`src/rtl/dmem_rr_arbiter.sv`:
```
// Two-port arbiter sharing a single-port data memory between the CPU/LSU (port 0)
// and the popcount engine (port 1); every access is grant -> memory cycle -> ack.
module dmem_rr_arbiter #(
  parameter int AW        = 32,
  parameter int DW        = 32,
  parameter int FIXED_PRI = 0
) (
  input  logic          clk,
  input  logic          reset,
  input  logic          req0,
  input  logic          req1,
  input  logic          we0,
  input  logic          we1,
  input  logic [AW-1:0] addr0,
  input  logic [AW-1:0] addr1,
  input  logic [DW-1:0] wd0,
  input  logic [DW-1:0] wd1,
  output logic          gnt0,
  output logic          gnt1,
  output logic          ack0,
  output logic          ack1,
  output logic [DW-1:0] rdata,
  output logic          mem_we,
  output logic [AW-1:0] mem_a,
  output logic [DW-1:0] mem_wd,
  input  logic [DW-1:0] mem_rd
);

  typedef enum logic {
    IDLE   = 1'b0,
    ACCESS = 1'b1
  } state_t;

  localparam logic [AW-1:0] WORD_MASK = {{(AW-2){1'b1}}, 2'b00};

  state_t        state;
  logic          last;   // requester granted most recently
  logic          owner;  // requester whose access is in flight
  logic          is_rd;

  logic          grant;
  logic          win;
  logic          sel_we;
  logic [AW-1:0] sel_addr;
  logic [DW-1:0] sel_wd;

  // NOTE: the grant must be visible in the same cycle the request is sampled, so
  // it is decoded combinationally; every signal gets a default to avoid latches.
  always_comb begin
    grant = (state == IDLE) && (req0 || req1);
    win   = 1'b0;
    if (req0 && req1)
      win = (FIXED_PRI != 0) ? 1'b0 : ~last;
    else
      win = req1;
    gnt0     = grant && !win;
    gnt1     = grant &&  win;
    sel_we   = win ? we1   : we0;
    sel_addr = win ? addr1 : addr0;
    sel_wd   = win ? wd1   : wd0;
  end

  // NOTE: all state below uses non-blocking assignments so every register samples
  // the pre-edge values of its peers, independent of statement order.
  always_ff @(posedge clk) begin
    if (reset) begin
      state  <= IDLE;
      last   <= 1'b1;
      owner  <= 1'b0;
      is_rd  <= 1'b0;
      ack0   <= 1'b0;
      ack1   <= 1'b0;
      mem_we <= 1'b0;
      mem_a  <= '0;
      mem_wd <= '0;
      rdata  <= '0;
    end else begin
      case (state)
        IDLE: begin
          ack0   <= 1'b0;
          ack1   <= 1'b0;
          mem_we <= 1'b0;
          if (grant) begin
            last   <= win;
            owner  <= win;
            is_rd  <= !sel_we;
            mem_we <= sel_we;
            mem_a  <= sel_addr & WORD_MASK;
            mem_wd <= sel_wd;
            state  <= ACCESS;
          end
        end
        ACCESS: begin
          // dmem sees mem_a/mem_we this cycle; a write commits at this edge
          mem_we <= 1'b0;
          if (is_rd)
            rdata <= mem_rd;
          ack0  <= !owner;
          ack1  <= owner;
          state <= IDLE;
        end
        default: state <= IDLE;
      endcase
    end
  end

  a_one_gnt : assert property (@(posedge clk) disable iff (reset) !(gnt0 && gnt1));
  a_one_ack : assert property (@(posedge clk) disable iff (reset) !(ack0 && ack1));

endmodule

```
`config.mk`:
```
export PLATFORM = asap7
export DESIGN_NAME = dmem_rr_arbiter
export DESIGN_NICKNAME = d
export VERILOG_FILES = /design/src/rtl/dmem_rr_arbiter.sv
export SDC_FILE = /design/constraint.sdc
export NUM_CORES = 1
export LEC_CHECK = 0
export ABC_CLOCK_PERIOD_IN_PS = 140
export BUFFER_PORTS_ARGS = -buffer_cell BUFx2_ASAP7_75t_R
export CAP_MARGIN = 40
export CORE_UTILIZATION = 42
export CORNER = BC
export DETAILED_ROUTE_END_ITERATION = 8
export GPL_ROUTABILITY_DRIVEN = 0
export GPL_TIMING_DRIVEN = 0
export PLACE_DENSITY = 0.78
export SLEW_MARGIN = 5
export SYNTH_ARGS = -nofsm -noshare
export SYNTH_HDL_FRONTEND = slang
export SYNTH_SLANG_ARGS = --single-unit
```
`constraint.sdc`:
```
# times in ps, capacitances in fF
create_clock -name clk -period 140 [get_ports clk]
set_input_delay 0 -clock clk [delete_from_list [all_inputs] [get_ports clk]]
set_output_delay 0 -clock clk [all_outputs]
set_load 0.5 [all_outputs]
```
-- Yosys cells after proc, flatten, opt, wreduce, memory -nomap -nowiden
Index checks and enable logic that the tools add are counted.
- multiplexer cells: 10
- reduce and logical (&&, ||, !) cells: 10
- add/subtract/negate cells: 0
- bitwise operators: 2
- $lt $le $gt $ge: 0
- multiply operators: 0
- equality and inequality tests: 0
- shift-type cells: 0
- divide/modulo/power cells: 0
- operator list (cell ; number):
    32-bit 2-to-1 mux ; 2
    1-bit case mux with 2 select lines ; 4
    1-bit logical AND ; 4
    1-bit 2-to-1 mux ; 4
    2-bit AND reduction ; 2
    1-bit zero test ; 3
    1-bit inverter ; 2
    1-bit logical OR ; 1
- memories: 0
- RAM bits: 0
- latch bits: 0
- logic and storage cells: 32
- flip-flop bits (word level): 101
- memory bits (read-only): 0

-- Longest topological paths before layout
Gate-level depths: netlist (run 1).
- depth in word-level cells: 5
- mapped depth: 6
- mapped depth without buffers: 3

-- Least setup slack after synthesis (run 1)
OpenSTA, ideal clock, no wires.
- path type: reg2reg
- start: register state
- end: register mem_a[10]
- buffers on the path: 3
- required time: 130.9 ps
- library setup time: 9.1 ps
- cell stages (with the launch flop): 7
- arrival: 147.9 ps
- slack: -17.0 ps
- cell sequence: DFFHQNx1 > BUFx6f > AND2x4 > OA211x2 > BUFx6f > BUFx6f > AO221x2
- word-level cells in the longest chain between the ends: 3
- ends and longest elaborated chain (element ; line ; text):
    start, declared ; 36 ; state_t state;
    start signal, assigned ; 67 ; state <= IDLE;
    start signal, assigned ; 90 ; state <= ACCESS;
    start signal, assigned ; 100 ; state <= IDLE;
    1-bit inverter (no source line) * ; -- ;
    1-bit logical AND ; 50 ; grant = (state == IDLE) && (req0 || req1);
    2-bit AND reduction (no source line) * ; -- ;
    end signal, assigned ; 88 ; mem_a <= sel_addr & WORD_MASK;
    end, declared ; 24 ; output logic [AW-1:0] mem_a,
Every way passes the cells marked *; elsewhere a longest branch is shown, timed or not.
A chain may end at the register's enable or synchronous reset.

-- Final worst setup path (run 1)
- start: register last
- end: register mem_wd[14]
- word-level cells in the longest chain between the ends: 3
- ends and longest elaborated chain (element ; line ; text):
    start, declared ; 37 ; logic last;
    start signal, assigned ; 84 ; last <= win;
    1-bit inverter ; 53 ; win = (FIXED_PRI != 0) ? 1'b0 : ~last;
    1-bit 2-to-1 mux ; 52 ; if (req0 && req1)
    32-bit 2-to-1 mux ; 60 ; sel_wd = win ? wd1 : wd0;
    end signal, assigned ; 89 ; mem_wd <= sel_wd;
    end, declared ; 25 ; output logic [DW-1:0] mem_wd,
Every way passes these cells.

==> results.toml, run 1 <==
[run_status]
status = "complete, but fails checks"
violations = "negative hold slack, negative setup slack"

[synth]
synth_seq_cells = 101
synth_warnings = 1
synth_top_area_frac = 0.478
netlist_area_um2 = 61.6
synthTopCellsByCount = "101 x DFFHQNx1, 101 x INVx1, 65 x AND3x1, 60 x AO221x2, 35 x OA211x2"
synth_seq_area_share = 0.478
synth.distinct_cells = 23
ys_async_sr_fraction = 0
synth_area_leader_cell = "DFFHQNx1"
syn_area_per_cell_um2 = 0.136
syn_inst = 453
synth_flop_cell = "DFFHQNx1"
yosys-top-cells-area = "DFFHQNx1 48%, AO221x2 16%, AND3x1 9.2%, INVx1 7.2%, OA211x2 6.6%"

[critical_path]
max_stage_delay_ps = 47
cp_slowest_cell = "DFFHQNx1"
cp_data_required_time_ps = 182
arrival_ps = 204
cp_max_fo = 10
worstSetupPathType = "flip-flop to flip-flop"
startpoint_type = "flip-flop"
critPathCaptureType = "flip-flop"
cp_cell_sequence = "BUFx3, BUFx3, OA211x2, BUFx6f, BUFx6f, AO221x2"

[power_and_ir_drop]
clkPwrFrac = 0.251
p_leak_nw = 73.7
p_int_mw = 2.05
power_mw = 2.78
powerDensity_nw_per_um2 = 23700
p_comb_frac = 0.299
switching_power_mw = 0.727
swShare = 0.262
power.share.sequential = 0.450
peakVddDrop_uv = 8520

[clock_network]
h-tree-depth = 3
clock_latency_ps = 49
tritoncts = "done"
clock-sinks = 101
clk_path_buf_depth = 2
root_buffer = "BUFx4"
cts_made_buffers = 9
clkSlewWorstSetupHoldPaths_ps = 22

[route]
drt-total-wl_um = 2610
drcViolationCount = 0
first_pass_iters = 4
routed-via-count = 7731
ant_nets = 0
drt-initial-drc-count = 315
vias_per_cell = 6.43
wl_per_cell_um = 2.17

[floorplan]
core_um2 = 143
rows = 44
start_util = 0.431
die_h_um = 14.1
fp.dieW_um = 14.1
num_io_pins = 267
die_area_um2 = 199

[final_layout]
final_cell_count_no_fill = 1203
fillers = 489
area_delta_synth_final_pct = 90.0
utilization = 0.818
diodes = 0
regArea_um2 = 29.5
multi_input_area_um2 = 25.7
nets = 1276
fin_area_um2 = 117
drive_above_1_share = 0.746

[timing]
fin_ws_ps = -22.2
finalCritPeriodShare = 1.16
hold_ws_ps = -14.3
slew_headroom = 0.895
min_period_ps = 162
fin_tns_setup_ps = -1785
drv_slew = 0
setup_viol = 96
fmax_ghz = 6.16
skew_ps = 2.48
rsz0062_at_grt = "true"
worst_pin_slew_ps = 33.7
finalHoldViolCount = 76

[global_routing]
grt-ovfl-total = 0
grt_pass1_wl_um = 3050
grt_usage = 0.121
grt_pass1_vias = 6414
grt_max_degree = 16

[placed_design]
dp.cells = 802
dpl.hpwl_um = 1350
portBuffers = 260
post-place-ws_ps = -29.9
place_area_um2 = 85.4

[job]
maxCapViolCount = 0

[worst_hold_path]
min_path_type = "input port to flip-flop"
-- layout make-up --
class | instances | area share
clock inverter | 2 | 0.00125
multi-input combinational | 208 | 0.220
sequential | 101 | 0.252
clock buffer | 14 | 0.0154
inverter | 102 | 0.0382
buffer | 40 | 0.0412
tie | 2 | 0.000747
tap | 88 | 0.0219
timing repair buffer | 646 | 0.410
-- cell usage in the layout, fill, tap and decap left out, drive strengths merged --
cell and instances:
BUF 700, INV 104, DFFHQN 101, AND3 65, AO221 62, OA211 35, NAND2 33, OA21 2
OR3 2, TIELO 2, AND2 2, OR2 1, AND4 1, OAI21 1, NOR2 1, AOI21 1
AO21 1, AOI221 1
-- metal layers --
layer  vias up  routed length (µm)  part of all wire  global-route usage
M2        3904                 768              0.29               0.237
M6           0                   0                 0                   0
M5           0                 160             0.061              0.0524
M3         800                1280              0.49               0.233
M7           -                   0                 0                   0
M1        2863                   -                 -                   -
M4         164                 403              0.15              0.0714
-- state kept, by name, summed over array words and instances (netlist names) --
name,cells
mem_wd,32
rdata,32
mem_a,30
ack0,1
ack1,1
is_rd,1
last,1
mem_we,1
owner,1
state,1
-- power groups by stage --
stage | Sequential [mW] | Clock, mW | Combinational (mW)
floorplan | 1.28 | 0 | 0.304
global placement | 1.29 | 0 | 0.528
detailed placement | 1.29 | 0 | 0.533
CTS | 1.25 | 0.691 | 0.663
global route | 1.25 | 0.722 | 0.857
finish | 1.25 | 0.698 | 0.833
-- cells by family (layout without fill, tap and decap cells) --
group	Yosys count	after routing	share of synthesized area
compound gates	103	103	0.239
buf+inv	143	804	0.132
flops	101	101	0.478
other cells	1	2	0.000710
simple gates	105	105	0.150
-- final timing paths --
kind                 startpoint                 endpoint  slack (ps)  cells after the start
max           last$_SDFFE_PP1P_  mem_wd[14]$_SDFFE_PP0P_         -22                      6
min                         we0       is_rd$_SDFFE_PP0P_         -14                      4
max reg2reg   last$_SDFFE_PP1P_  mem_wd[14]$_SDFFE_PP0P_         -22                      6
min reg2reg  owner$_SDFFE_PP0P_          ack0$_SDFF_PP0_          41                      1
-- critical path: cells and delay by family, from the launching register on --
kind / cells / cell delay, ps
AOI/OAI and AO/OA: 2 / 43
buffers and inverters: 4 / 62
DFF: 1 / 47
-- repair_timing --
item	in CTS	in global routing
setup buffers	8	5
hold buffers	167	201
endpoints found under the hold margin	100	100
setup endpoints to repair	93	96
cloned	4	1
pin swaps	11	6
gates resized for setup	31	16
(Power assumes the default switching activity.)
==> run 2: changes to the inputs <==
--- a/config.mk
+++ b/config.mk
@@ -14,6 +14,7 @@
 export GPL_ROUTABILITY_DRIVEN = 0
 export GPL_TIMING_DRIVEN = 0
 export PLACE_DENSITY = 0.78
+export SETUP_SLACK_MARGIN = 40.0
 export SLEW_MARGIN = 5
 export SYNTH_ARGS = -nofsm -noshare
 export SYNTH_HDL_FRONTEND = slang
==> results.toml, run 2 (synthesis results as in run 1) <==
[timing]
slew_headroom = 0.897
fin_ws_ps = -24.5
hold_ws_ps = -12.3
finalHoldViolCount = 71
min_period_ps = 164
setup_viol = 99
finalCritPeriodShare = 1.17
skew_ps = 2.86
rsz0062_at_grt = "true"
fmax_ghz = 6.08
worst_pin_slew_ps = 33.1
drv_slew = 0

[floorplan]
die_area_um2 = 199
rows = 44
fp.dieW_um = 14.1
start_util = 0.431
die_h_um = 14.1
core_um2 = 143
num_io_pins = 267

[route]
vias_per_cell = 6.47
first_pass_iters = 5
wl_m2_um = 884
m4_length_um = 427
routed-via-count = 8437
wl_per_cell_um = 2.34
route.m3.wl_um = 1540
drt-total-wl_um = 3050
drcViolationCount = 0
ant_nets = 0
drt-initial-drc-count = 277

[final_layout]
layout_common_cells = "573 x BUFx2, 190 x BUFx3, 101 x DFFHQNx1, 99 x INVx1, 65 x AND3x1"
multi_input_area_um2 = 25.7
mostFrequentLayoutCell = "BUFx2"
fillers = 430
reg.largest.list = "mem_wd x32, rdata x32, mem_a x30"
drive_above_1_share = 0.770
area_delta_synth_final_pct = 109
utilization = 0.899
nets = 1378
diodes = 0
regArea_um2 = 29.5

[global_routing]
grt-ovfl-total = 0
grt_pass1_vias = 6789
grt_pass1_wl_um = 3360
grt_max_degree = 17
grt_usage = 0.135

[critical_path]
crit_buf_inv = 3
max_stage_delay_ps = 40
crit_top_cell = "BUFx3"
worstSetupPathType = "flip-flop to flip-flop"
arrival_ps = 206
cp_cell_sequence = "BUFx6f, OAI21x1, BUFx3, BUFx3, AND3x1, AO221x2"
regToRegSetupSlack_ps = -24
cp_data_required_time_ps = 182
r2r_end = "mem_a[25]$_SDFFE_PP0P_"
rr_worst_depth = 6
cp_slowest_cell = "DFFHQNx1"
critical-path-top-delay-family = "buffers and inverters"
critPathCaptureType = "flip-flop"
worstReg2RegStart = "state$_SDFF_PP0_"
startpoint_type = "flip-flop"
crit_start = "state$_SDFF_PP0_"
cp_max_fo = 10

[clock_network]
clk_path_buf_depth = 2
cts_made_buffers = 9
clkSlewWorstSetupHoldPaths_ps = 22
h-tree-depth = 3
tritoncts = "done"
root_buffer = "BUFx4"
clock_latency_ps = 50
clock-sinks = 101

[worst_hold_path]
hold_start = "we0"
holdPathStages = 4
holdPathEnd = "is_rd$_SDFFE_PP0P_"
min_path_type = "input port to flip-flop"

[power_and_ir_drop]
p_leak_nw = 87.8
powerDensity_nw_per_um2 = 24500
peakVddDrop_uv = 9290

[placed_design]
dpl.hpwl_um = 1340
portBuffers = 260

[run_status]
violations = "negative hold slack, negative setup slack"
status = "complete, but fails checks"

[job]
maxCapViolCount = 0
==> run 2: cell count changes in the layout (fill, tap and decap cells not counted), moves of 2 or more <==
cell / previous run / this run
BUFx12f: 5 / 13
BUFx2: 642 / 573
BUFx24: 1 / 3
BUFx3: 20 / 190
BUFx6f: 21 / 13
INVx1: 101 / 99
INVx2: 1 / 3
==> run 2: repair_timing <==
| action | in CTS | in global routing |
|---|---|---|
| setup buffers | 59 | 28 |
| pin swaps | 24 | 2 |
| cloned | 5 | 0 |
| gates resized for setup | 140 | 5 |
| setup endpoints to repair | 198 | 200 |
| endpoints found under the hold margin | 100 | 100 |
| hold buffers | 177 | 218 |
==> run 2: layer usage <==
metal | vias up | global-route usage | part of all wire
M7 | - | 0 | 0
M6 | 0 | 0 | 0.00033
M5 | 6 | 0.0547 | 0.065
M4 | 193 | 0.0704 | 0.14
M3 | 885 | 0.279 | 0.51
M2 | 4286 | 0.254 | 0.29
M1 | 3067 | - | -
==> run 2: worst reg2reg max path: cells and delay by family (launching register included) <==
kind                   cells  stage delay [ps]
buffers and inverters      3               65
AND/OR/NAND/NOR            1               25
flip-flops                 1               40
AO/OA/AOI/OAI              2               26
==> run 2: layout make-up <==
| type | count | share of cell area |
|---|---|---|
| plain buffers | 41 | 0.0425 |
| clock buffers | 14 | 0.0197 |
| clock inverters | 2 | 0.00113 |
| inverters | 102 | 0.0350 |
| multi-input cells | 208 | 0.200 |
| flip-flops and latches | 101 | 0.229 |
| well taps | 88 | 0.0200 |
| tie cells | 2 | 0.000680 |
| repair buffers | 747 | 0.452 |
==> run 2: through the flow <==
step | power, mW | area, µm² | worst slack, ps | instances | setup TNS [ps]
6_report | 3.15 | 129 | -24.5 | 1305 | -1664
5_1_grt | 3.19 | 129 | -27.2 | 1305 | -2005
2_1_floorplan | 1.59 | 64.0 | -14.5 | 454 | -1119
3_3_place_gp | 1.82 | 85.5 | -28.1 | 802 | -2025
3_5_place_dp | 1.82 | 85.5 | -28.5 | 802 | -2097
4_1_cts | 2.91 | 110 | -20.8 | 1059 | -1415
==> run 2: worst max path at each step <==
stage,to,slack (ps),cells after the start
after floorplan,mem_a[10]$_SDFFE_PP0P_,-14,6
after global placement,mem_a[8]$_SDFFE_PP0P_,-28,4
after detailed placement,mem_wd[13]$_SDFFE_PP0P_,-28,4
after CTS,gnt1,-21,5
after global routing,mem_a[25]$_SDFFE_PP0P_,-27,6
final,mem_a[25]$_SDFFE_PP0P_,-24,6
==> run 2: where the power goes <==
part | total, mW | switching [mW] | internal, mW
logic | 1.01 | 0.368 | 0.637
registers | 1.24 | 0.0400 | 1.20
clock network | 0.896 | 0.393 | 0.503
==> run 3: changes to the inputs <==
==> config.mk (replaced) <==
export PLATFORM = asap7
export DESIGN_NAME = dmem_rr_arbiter
export DESIGN_NICKNAME = d
export VERILOG_FILES = /design/src/rtl/dmem_rr_arbiter.sv
export SDC_FILE = /design/constraint.sdc
export NUM_CORES = 1
export LEC_CHECK = 0
export ABC_CLOCK_PERIOD_IN_PS = 199
export CAP_MARGIN = 40
export CORE_UTILIZATION = 55
export CORNER = BC
export DETAILED_ROUTE_END_ITERATION = 8
export DONT_BUFFER_PORTS = 1
export GPL_ROUTABILITY_DRIVEN = 0
export GPL_TIMING_DRIVEN = 0
export PLACE_DENSITY = 0.73
export SLEW_MARGIN = 5
export SYNTH_ARGS = -nofsm -noshare
export SYNTH_HDL_FRONTEND = slang
export SYNTH_SLANG_ARGS = --single-unit
==> constraint.sdc (replaced) <==
# times in ps, capacitances in fF
create_clock -name clk -period 199 [get_ports clk]
set_input_delay 0 -clock clk [delete_from_list [all_inputs] [get_ports clk]]
set_output_delay 0 -clock clk [all_outputs]
set_load 0.5 [all_outputs]
==> results.toml, run 3 (synthesis results as in run 1) <==
[job]
maxCapViolCount = 0

[final_layout]
fin_area_um2 = 82.7
utilization = 0.766
multi_input_area_um2 = 24.0
nets = 872
fillers = 439
mostFrequentLayoutCell = "BUFx2"
diodes = 0
regArea_um2 = 29.5
drive_above_1_share = 0.561
final_cell_count_no_fill = 784
layout_common_cells = "279 x BUFx2, 101 x INVx1, 101 x DFFHQNx1, 65 x AND3x1, 60 x AO221x2"
area_delta_synth_final_pct = 34.2
reg.largest.list = "mem_wd x32, rdata x32, mem_a x30"

[power_and_ir_drop]
powerDensity_nw_per_um2 = 19200
p_leak_nw = 48.9
peakVddDrop_uv = 10100
power_mw = 1.59

[placed_design]
dp.cells = 530
place_area_um2 = 63.9
portBuffers = 0
post-place-ws_ps = 28.1
dpl.hpwl_um = 1100

[timing]
skew_ps = 4.20
fin_ws_ps = 7.64
fmax_ghz = 5.23
slew_headroom = 0.895
finalCritPeriodShare = 0.962
hold_ws_ps = -35.7
rsz0062_at_grt = "false"
drv_slew = 0
fin_tns_setup_ps = 0
setup_viol = 0
finalHoldViolCount = 85
worst_pin_slew_ps = 33.5
min_period_ps = 191

[clock_network]
clock_latency_ps = 49
root_buffer = "BUFx2"
cts_resized = 0
h-tree-depth = 3
clkSlewWorstSetupHoldPaths_ps = 33
cts_made_buffers = 9
clock-sinks = 101
clk_path_buf_depth = 2
tritoncts = "done"

[floorplan]
num_io_pins = 267
rows = 38
die_area_um2 = 158
core_um2 = 108
fp.dieW_um = 12.6
die_h_um = 12.6
start_util = 0.570

[worst_hold_path]
hold_start = "addr1[28]"
holdPathEnd = "mem_a[28]$_SDFFE_PP0P_"
min_path_type = "input port to flip-flop"
holdPathStages = 2

[route]
drt-total-wl_um = 1760
vias_per_cell = 7.10
wl_m2_um = 520
drcViolationCount = 0
m4_length_um = 273
drt-initial-drc-count = 189
route.m3.wl_um = 814
ant_nets = 0
wl_per_cell_um = 2.25
routed-via-count = 5564
first_pass_iters = 4

[critical_path]
critPathCaptureType = "flip-flop"
cp_max_fo = 10
worstReg2RegStart = "state$_SDFF_PP0_"
rr_worst_depth = 8
arrival_ps = 233
r2r_end = "rdata[10]$_SDFFE_PP0P_"
regToRegSetupSlack_ps = 8
worstSetupPathType = "flip-flop to flip-flop"
cp_data_required_time_ps = 241
startpoint_type = "flip-flop"

[global_routing]
grt.busiest_layer = "M2"
grt-ovfl-total = 0
grt_pass1_wl_um = 2330
use_m2 = 0.221
grt_usage = 0.114
grt_use_m3 = 0.202
grt_max_degree = 15
grt_use_m4 = 0.0705
grt_pass1_vias = 4714

[run_status]
violations = "negative hold slack"
status = "complete, but fails checks"
## run 3: worst max-delay path by stage
stage	depth (start not counted)	endpoint	slack, ps	start
6_report	8	rdata[10]$_SDFFE_PP0P_	8	state$_SDFF_PP0_
5_1_grt	8	rdata[1]$_SDFFE_PP0P_	5	state$_SDFF_PP0_
2_1_floorplan	6	mem_a[10]$_SDFFE_PP0P_	42	state$_SDFF_PP0_
4_1_cts	7	rdata[29]$_SDFFE_PP0P_	25	state$_SDFF_PP0_
3_5_place_dp	4	mem_a[11]$_SDFFE_PP0P_	28	last$_SDFFE_PP1P_
3_3_place_gp	4	mem_a[7]$_SDFFE_PP0P_	30	last$_SDFFE_PP1P_
## run 3: area by class of cell
| class | instances | share of cell area |
|---|---|---|
| clock inverter | 1 | 0.000881 |
| timing repair buffer | 241 | 0.212 |
| inverter | 102 | 0.0541 |
| multi-input combinational | 208 | 0.290 |
| buffer | 41 | 0.0441 |
| tie | 2 | 0.00106 |
| sequential | 101 | 0.356 |
| clock buffer | 12 | 0.0145 |
| tap | 76 | 0.0268 |
## run 3: timing repair
| item | 4_1_cts | 5_1_grt |
|---|---|---|
| hold buffers | 110 | 131 |
| setup buffers | 0 | 0 |
| endpoints found under the hold margin | 100 | 98 |
## run 3: critical path: stages, from the launching register on
cell	delay (ps)
DFFHQNx1	42
BUFx6f	18
OR2x2	17
BUFx3	19
BUFx3	24
NAND2x1	13
OA211x2	21
BUFx2	13
BUFx2	12
## run 3: per-layer routing
metal  part of all wire  vias to the layer above
M2                 0.29                     2731
M4                 0.15                      162
M1                    -                     2052
M3                 0.46                      613
M6               0.0017                        0
M7                    0                        -
M5                0.086                        6
## run 3: power by group
group | switching (mW) | total (mW) | internal [mW]
sequential | 0.0255 | 0.874 | 0.848
combinational | 0.149 | 0.342 | 0.193
clock | 0.237 | 0.375 | 0.138
total | 0.411 | 1.59 | 1.18
